[config.mk]
export PLATFORM = asap7
export DESIGN_NAME = dac_data_axis_sink
export DESIGN_NICKNAME = d
export VERILOG_FILES = /design/src/rtl/dac_axis_pkg.sv /design/src/rtl/dac_beat_fifo.sv /design/src/rtl/dac_data_axis_sink.sv
export SDC_FILE = /design/constraint.sdc
export NUM_CORES = 1
export LEC_CHECK = 0
export ABC_AREA = 1
export BUFFER_PORTS_ARGS = -buffer_cell BUFx2_ASAP7_75t_R
export CORE_UTILIZATION = 25
export CORNER = TC
export DETAILED_ROUTE_END_ITERATION = 10
export HOLD_SLACK_MARGIN = 8.0
export PLACE_DENSITY_LB_ADDON = 0.2
export SYNTH_ARGS = -nofsm -noshare
export SYNTH_HDL_FRONTEND = slang
export SYNTH_HIERARCHICAL = 1
export SYNTH_MINIMUM_KEEP_SIZE = 0
export SYNTH_SLANG_ARGS = --single-unit
[constraint.sdc]
# times in ps, capacitances in fF
create_clock -name aclk -period 500 [get_ports aclk]
set_input_delay 50 -clock aclk [delete_from_list [all_inputs] [get_ports aclk]]
set_output_delay 50 -clock aclk [all_outputs]
set_load 2 [all_outputs]
[src/rtl/dac_axis_pkg.sv]
// Shared widths and the playback state enumeration for the DAC AXI-stream sink.
// Latency: n/a (package). Backpressure: n/a.
// Contents: sample/beat widths, underrun counter width, state_t.
package dac_axis_pkg;

  localparam int SAMPLE_W       = 16;
  localparam int BEAT_W         = 64;
  localparam int UNDERRUN_CNT_W = 16;

  typedef enum logic [1:0] {
    ST_IDLE  = 2'd0,
    ST_PRIME = 2'd1,
    ST_PLAY  = 2'd2
  } state_t;

endpackage

[src/rtl/dac_beat_fifo.sv]
// Single-clock beat buffer holding {last, half, data} per entry, head visible combinationally.
// Latency: a pushed beat is at the head the cycle after the push edge.
// Backpressure: caller must not push when full; push at full / pop at empty are ignored.
// Ports: clk, rst_n (async low), flush (sync empty), push/push_*, pop, head_*, count, empty, full.
module dac_beat_fifo #(
  parameter int DEPTH = 8,
  parameter int DW    = 64
) (
  input  logic                     clk,
  input  logic                     rst_n,
  input  logic                     flush,
  input  logic                     push,
  input  logic [DW-1:0]            push_data,
  input  logic                     push_last,
  input  logic                     push_half,
  input  logic                     pop,
  output logic [DW-1:0]            head_data,
  output logic                     head_last,
  output logic                     head_half,
  output logic [$clog2(DEPTH):0]   count,
  output logic                     empty,
  output logic                     full
);

  localparam int AW = $clog2(DEPTH);

  logic [DW+1:0] mem [DEPTH];
  logic [AW-1:0] wr_ptr;
  logic [AW-1:0] rd_ptr;
  logic          push_ok;
  logic          pop_ok;

  assign empty   = (count == '0);
  assign full    = (count == (AW+1)'(DEPTH));
  assign push_ok = push && !full;
  assign pop_ok  = pop && !empty;

  assign {head_last, head_half, head_data} = mem[rd_ptr];

  always_ff @(posedge clk or negedge rst_n) begin
    if (!rst_n) begin
      wr_ptr <= '0;
      rd_ptr <= '0;
      count  <= '0;
    end else if (flush) begin
      wr_ptr <= '0;
      rd_ptr <= '0;
      count  <= '0;
    end else begin
      if (push_ok) wr_ptr <= wr_ptr + 1'b1;
      if (pop_ok)  rd_ptr <= rd_ptr + 1'b1;
      unique case ({push_ok, pop_ok})
        2'b10:   count <= count + 1'b1;
        2'b01:   count <= count - 1'b1;
        default: count <= count;
      endcase
    end
  end

  // Storage needs no reset: occupancy alone decides what is valid.
  always_ff @(posedge clk) begin
    if (push_ok && !flush) mem[wr_ptr] <= {push_last, push_half, push_data};
  end

endmodule

[src/rtl/dac_data_axis_sink.sv]
// AXI-stream sink that buffers I/Q beats and plays one registered sample per cycle to a DAC.
// Latency: first sample is valid the cycle after PLAY is entered; PRIME waits for PRIME_LEVEL beats or a tlast.
// Backpressure: s_axis_tready drops when the beat FIFO is full or abort is high.
// Ports: aclk/aresetn; s_axis_* slave; dac_enable/abort/clear_status control;
//        dac_data_i/q/valid, frame_start/done pulses, sticky underrun + counter, sample_count, busy.
module dac_data_axis_sink
  import dac_axis_pkg::*;
#(
  parameter int DAC_AXI_DATA_WIDTH = BEAT_W,
  parameter int FIFO_DEPTH         = 8,
  parameter int PRIME_LEVEL        = 4
) (
  input  logic                            aclk,
  input  logic                            aresetn,
  input  logic [DAC_AXI_DATA_WIDTH-1:0]   s_axis_tdata,
  input  logic                            s_axis_tvalid,
  input  logic                            s_axis_tlast,
  input  logic [DAC_AXI_DATA_WIDTH/8-1:0] s_axis_tkeep,
  output logic                            s_axis_tready,
  input  logic                            dac_enable,
  input  logic                            abort,
  input  logic                            clear_status,
  output logic [SAMPLE_W-1:0]             dac_data_i,
  output logic [SAMPLE_W-1:0]             dac_data_q,
  output logic                            dac_data_valid,
  output logic                            frame_start,
  output logic                            frame_done,
  output logic                            underrun,
  output logic [UNDERRUN_CNT_W-1:0]       underrun_count,
  output logic [31:0]                     sample_count,
  output logic                            busy
);

  localparam int KW = DAC_AXI_DATA_WIDTH / 8;
  localparam int CW = $clog2(FIFO_DEPTH) + 1;
  localparam logic [CW-1:0] PRIME_LVL = CW'(PRIME_LEVEL);

  state_t                        state, state_nxt;
  logic                          pos, pos_nxt;      // 0: low sample of head beat, 1: high sample
  logic                          in_frame;          // a sample of the current frame has been played
  logic                          ready_en;          // holds tready low until the first edge after reset
  logic [CW-1:0]                 last_cnt;          // stored beats carrying tlast
  logic                          push, pop, half;
  logic [DAC_AXI_DATA_WIDTH-1:0] head_data;
  logic                          head_last, head_half;
  logic [CW-1:0]                 fifo_count;
  logic                          fifo_empty, fifo_full;
  logic [SAMPLE_W-1:0]           smp_i, smp_q;
  logic                          smp_vld, smp_fs, smp_fd, urun;
  logic                          unused_keep;

  assign s_axis_tready = ready_en && !fifo_full && !abort;
  assign push          = s_axis_tvalid && s_axis_tready;
  // Only the upper half enables of the closing beat matter; all other tkeep bits are ignored.
  assign half          = s_axis_tlast && (s_axis_tkeep[KW-1:KW/2] == '0);
  assign unused_keep   = &{1'b0, s_axis_tkeep[KW/2-1:0]};
  assign busy          = (state != ST_IDLE);

  dac_beat_fifo #(
    .DEPTH (FIFO_DEPTH),
    .DW    (DAC_AXI_DATA_WIDTH)
  ) u_fifo (
    .clk       (aclk),
    .rst_n     (aresetn),
    .flush     (abort),
    .push      (push),
    .push_data (s_axis_tdata),
    .push_last (s_axis_tlast),
    .push_half (half),
    .pop       (pop),
    .head_data (head_data),
    .head_last (head_last),
    .head_half (head_half),
    .count     (fifo_count),
    .empty     (fifo_empty),
    .full      (fifo_full)
  );

  always_comb begin
    state_nxt = state;
    pos_nxt   = pos;
    pop       = 1'b0;
    smp_vld   = 1'b0;
    smp_i     = '0;
    smp_q     = '0;
    smp_fs    = 1'b0;
    smp_fd    = 1'b0;
    urun      = 1'b0;
    unique case (state)
      ST_IDLE: begin
        if (!fifo_empty) state_nxt = ST_PRIME;
      end
      ST_PRIME: begin
        if (fifo_count >= PRIME_LVL || last_cnt != '0) state_nxt = ST_PLAY;
      end
      ST_PLAY: begin
        if (dac_enable) begin
          if (fifo_empty) begin
            // Still inside a frame with nothing buffered: emit a hole and count it.
            urun = 1'b1;
          end else begin
            smp_vld = 1'b1;
            smp_fs  = !in_frame;
            if (pos) begin
              smp_i = head_data[3*SAMPLE_W +: SAMPLE_W];
              smp_q = head_data[2*SAMPLE_W +: SAMPLE_W];
            end else begin
              smp_i = head_data[SAMPLE_W +: SAMPLE_W];
              smp_q = head_data[0 +: SAMPLE_W];
            end
            if (pos || head_half) begin
              pop     = 1'b1;
              pos_nxt = 1'b0;
              if (head_last) begin
                smp_fd = 1'b1;
                // Head is leaving; anything else stored or arriving now starts the next prime.
                state_nxt = (fifo_count != CW'(1) || push) ? ST_PRIME : ST_IDLE;
              end
            end else begin
              pos_nxt = 1'b1;
            end
          end
        end
      end
      default: state_nxt = ST_IDLE;
    endcase
    if (abort) begin
      state_nxt = ST_IDLE;
      pos_nxt   = 1'b0;
      pop       = 1'b0;
      smp_vld   = 1'b0;
      smp_i     = '0;
      smp_q     = '0;
      smp_fs    = 1'b0;
      smp_fd    = 1'b0;
      urun      = 1'b0;
    end
  end

  always_ff @(posedge aclk or negedge aresetn) begin
    if (!aresetn) begin
      state          <= ST_IDLE;
      pos            <= 1'b0;
      in_frame       <= 1'b0;
      ready_en       <= 1'b0;
      last_cnt       <= '0;
      dac_data_i     <= '0;
      dac_data_q     <= '0;
      dac_data_valid <= 1'b0;
      frame_start    <= 1'b0;
      frame_done     <= 1'b0;
      underrun       <= 1'b0;
      underrun_count <= '0;
      sample_count   <= '0;
    end else begin
      state          <= state_nxt;
      pos            <= pos_nxt;
      ready_en       <= 1'b1;
      dac_data_i     <= smp_i;
      dac_data_q     <= smp_q;
      dac_data_valid <= smp_vld;
      frame_start    <= smp_fs;
      frame_done     <= smp_fd;

      if (abort || smp_fd) in_frame <= 1'b0;
      else if (smp_vld)    in_frame <= 1'b1;

      if (abort) begin
        last_cnt <= '0;
      end else begin
        unique case ({push && s_axis_tlast, pop && head_last})
          2'b10:   last_cnt <= last_cnt + 1'b1;
          2'b01:   last_cnt <= last_cnt - 1'b1;
          default: last_cnt <= last_cnt;
        endcase
      end

      if (smp_vld) sample_count <= smp_fs ? 32'd1 : sample_count + 32'd1;

      // A new underrun beats a simultaneous clear: the flag stays set and this cycle is counted.
      if (urun) begin
        underrun <= 1'b1;
        if (clear_status)
          underrun_count <= UNDERRUN_CNT_W'(1);
        else if (underrun_count != {UNDERRUN_CNT_W{1'b1}})
          underrun_count <= underrun_count + 1'b1;
      end else if (clear_status) begin
        underrun       <= 1'b0;
        underrun_count <= '0;
      end
    end
  end

endmodule
==> results.ini <==
[run_status]
status=complete, no violations

[timing]
hold_viol=0
maxSlewHeadroom=0.2099
final_max_slew_viol_count=0
period_minus_slack_ps=459.7
tightest_slew_ps=252.8
setup_viol=0
finClkSkew_ps=10.17
period_share=0.9194
tns_ps=0
rsz0062_at_grt=false
max_freq_ghz=2.175

[synth]
ys_warn_count=33
async_flop_share=0.1632
synth_area_leaders=DFFHQNx1 (33%), AO21x1 (24%), DFFASRHQNx1 (8.4%), OAI21x1 (7.5%), NAND2x1 (7.1%)
syn_inst=3643
synth.most_common_cell=AO21x1
synth_area_sq_um=465.8
ys_seq_area_frac=0.4143
synth_area_leader_cell=DFFHQNx1
synth_cell_types=39
ys_top_cells_by_count=AO21x1 (1253), DFFHQNx1 (528), NAND2x1 (380), OAI21x1 (298), BUFx2 (256)
synth_top_area_share=0.3305
synth_flop_cell=DFFHQNx1
synth.avg_cell_area_sq_um=0.1279
ys_ff_latch=631

[power]
ir_worst_vdd_uv=3337
p_seq_frac=0.441
p_total_mw=3.740
p_leak_nw=462.2
pwr-share-comb=0.148
p_switching_mw=0.9516
p_sw_frac=0.2545
intPower_mw=2.787
power_density_mw_per_mm2=7498
p_clk_frac=0.411

[layout]
fin_cells=4174
n_antenna_cell=0
syn2layout_area_growth_pct=7.067
layout-drive-gt1-share=0.1359
final_area_sq_um=498.8
fin_nets=3825

[setup_path]
arrival_ps=531
cp-end-kind=flip-flop
crit_required_ps=571
crit_path_max_incr_delay_ps=74
cp_max_fo=126
cp_num_buf_inv=2
crit_family=compound AO/OA/AOI/OAI gates
slowest_stage=DFFASRHQNx1
crit_top_cell=AO21x1
crit_type=reg -> reg
critPathLaunchType=flip-flop
path_cells=BUFx6f > BUFx10 > AO21x1 > AO21x1 > AO21x1 > NAND2x1 > AND2x2 > AO21x1 > AND2x2

[job]
drv_cap=0

[die]
initial_core_util=0.2518
coreArea_sq_mm=0.001850
die_w_um=45.17
die_h_um=45.17
ios=165
dieArea_sq_mm=0.002040
core.rowCount=159

[route]
firstDrtPassIters=4
vias_per_cell=8.159
remaining_drc_errors=0
wire_per_inst_um=3.403
wirelength_mm=14.21
drt_iter0_drc=635
vias=34057
detail-route-antenna-nets=0

[place]
place_area_sq_um=471.5
portBuffers=160
dp.cells=4031
hpwl_mm=7.882
place_congestion=0.5397

[grt]
grt_pass1_wl_mm=20.23
use_m2=0.2007
top_usage_layer=M2
grt_use_m3=0.1658
gr-usage-m4=0.01234
grt_max_degree=133
grt_pass1_vias=30979
overflow=0
grt.total_usage=0.08032

[clock_tree]
cts_buffer_depth=3
numCtsBuffers=41
tritoncts=done
ctsResizeCount=0
cts.sinks=631
path_clk_slew_ps=16
clockRootBuffer=BUFx16f
postCtsSetupBuffers=0
cts_hold_buffers=68
clock_latency_ps=91
htreeDepth=2

[worst_hold_path]
hold_path_class=in -> reg

==> power groups by stage <==
stage                     clock network, mW  registers, mW  logic (mW)
after floorplan                           0           1.68       0.445
after global placement                    0           1.69       0.550
after detailed placement                  0           1.69       0.551
after CTS                              1.55           1.65       0.563
after global routing                   1.60           1.65       0.587
final                                  1.54           1.65       0.555
==> through the flow <==
step,setup WS [ps],hold slack (ps),util
finish,40.32,15.81,0.2696
global route,32.88,12.76,0.2696
CTS,50.77,8.427,0.2696
detailed placement,54.41,56.78,0.2549
global placement,52.09,56.54,0.2549
floorplan,36.72,28.84,-
==> worst paths after layout <==
kind                       cells after the start               start  slack, ps                 end
setup / recovery                               9    u_fifo/rd_ptr[0]         40      dac_data_i[13]
hold / removal                                 3     s_axis_tdata[2]         16    u_fifo/mem[6][2]
setup reg to reg                               9    u_fifo/rd_ptr[0]         40      dac_data_i[13]
hold reg to reg                                1  underrun_count[14]         56  underrun_count[14]
max in group asynchronous                      5             aresetn        375     u_fifo/count[3]
min in group asynchronous                      5             aresetn         19     sample_count[3]
==> placed cells by master, fill, tap and decap left out, types with 13 or more instances in the layout <==
cell type       n
DFFASRHQNx1   103
BUFx6f         41
OAI21x1       298
OR4x1         202
NOR2x1         41
TIEHIx1       104
BUFx10         13
AO21x1       1253
BUFx24         39
BUFx2         234
OA21x2         13
BUFx3          24
AND2x2         85
AND3x1         43
INVx1         187
OR3x1          71
AOI21x1        17
NAND2x1       380
DFFHQNx1      528
==> state kept, by name (all words and copies together), names as in the netlist <==
signal	count
u_fifo/mem	528
frame_start	1
state	2
u_fifo/count	4
dac_data_i	16
last_cnt	4
ready_en	1
underrun	1
in_frame	1
underrun_count	16
sample_count	32
u_fifo/wr_ptr	3
u_fifo/rd_ptr	3
frame_done	1
dac_data_q	16
dac_data_valid	1
pos	1
==> routing by layer <==
layer  share of wire  wire length (um)
M3              0.49              6942
M2              0.44              6276
M6                 0                 0
M7                 0                 0
M4             0.053               751
M5             0.016               234
==> kinds of logic after synthesis <==
family,Yosys count,synth area share
AOI/OAI and AO/OA,1590,0.3197
and+or+nand+nor,862,0.1732
DFF,631,0.4143
buffers and inverters,546,0.08814
xor gates and xnor gates,10,0.003568
adders and majority gates,2,0.0008764
other,2,0.0001878
==> tightest hold or removal path, stage by stage <==
cell     delay (ps)
BUFx2            18
INVx1            33
OAI21x1          14
==> area by class of cell <==
cell class / instances / area [sq um]
clock buffer: 64 / 21.07
clock inverter: 11 / 1.210
fill: 8244 / 1351
inverter: 203 / 9.448
multi-input combinational: 2464 / 231.7
sequential: 631 / 193.0
tap: 398 / 11.61
tie: 104 / 4.549
timing repair buffer: 299 / 26.19
No activity file was read; power rests on OpenSTA's default activity.
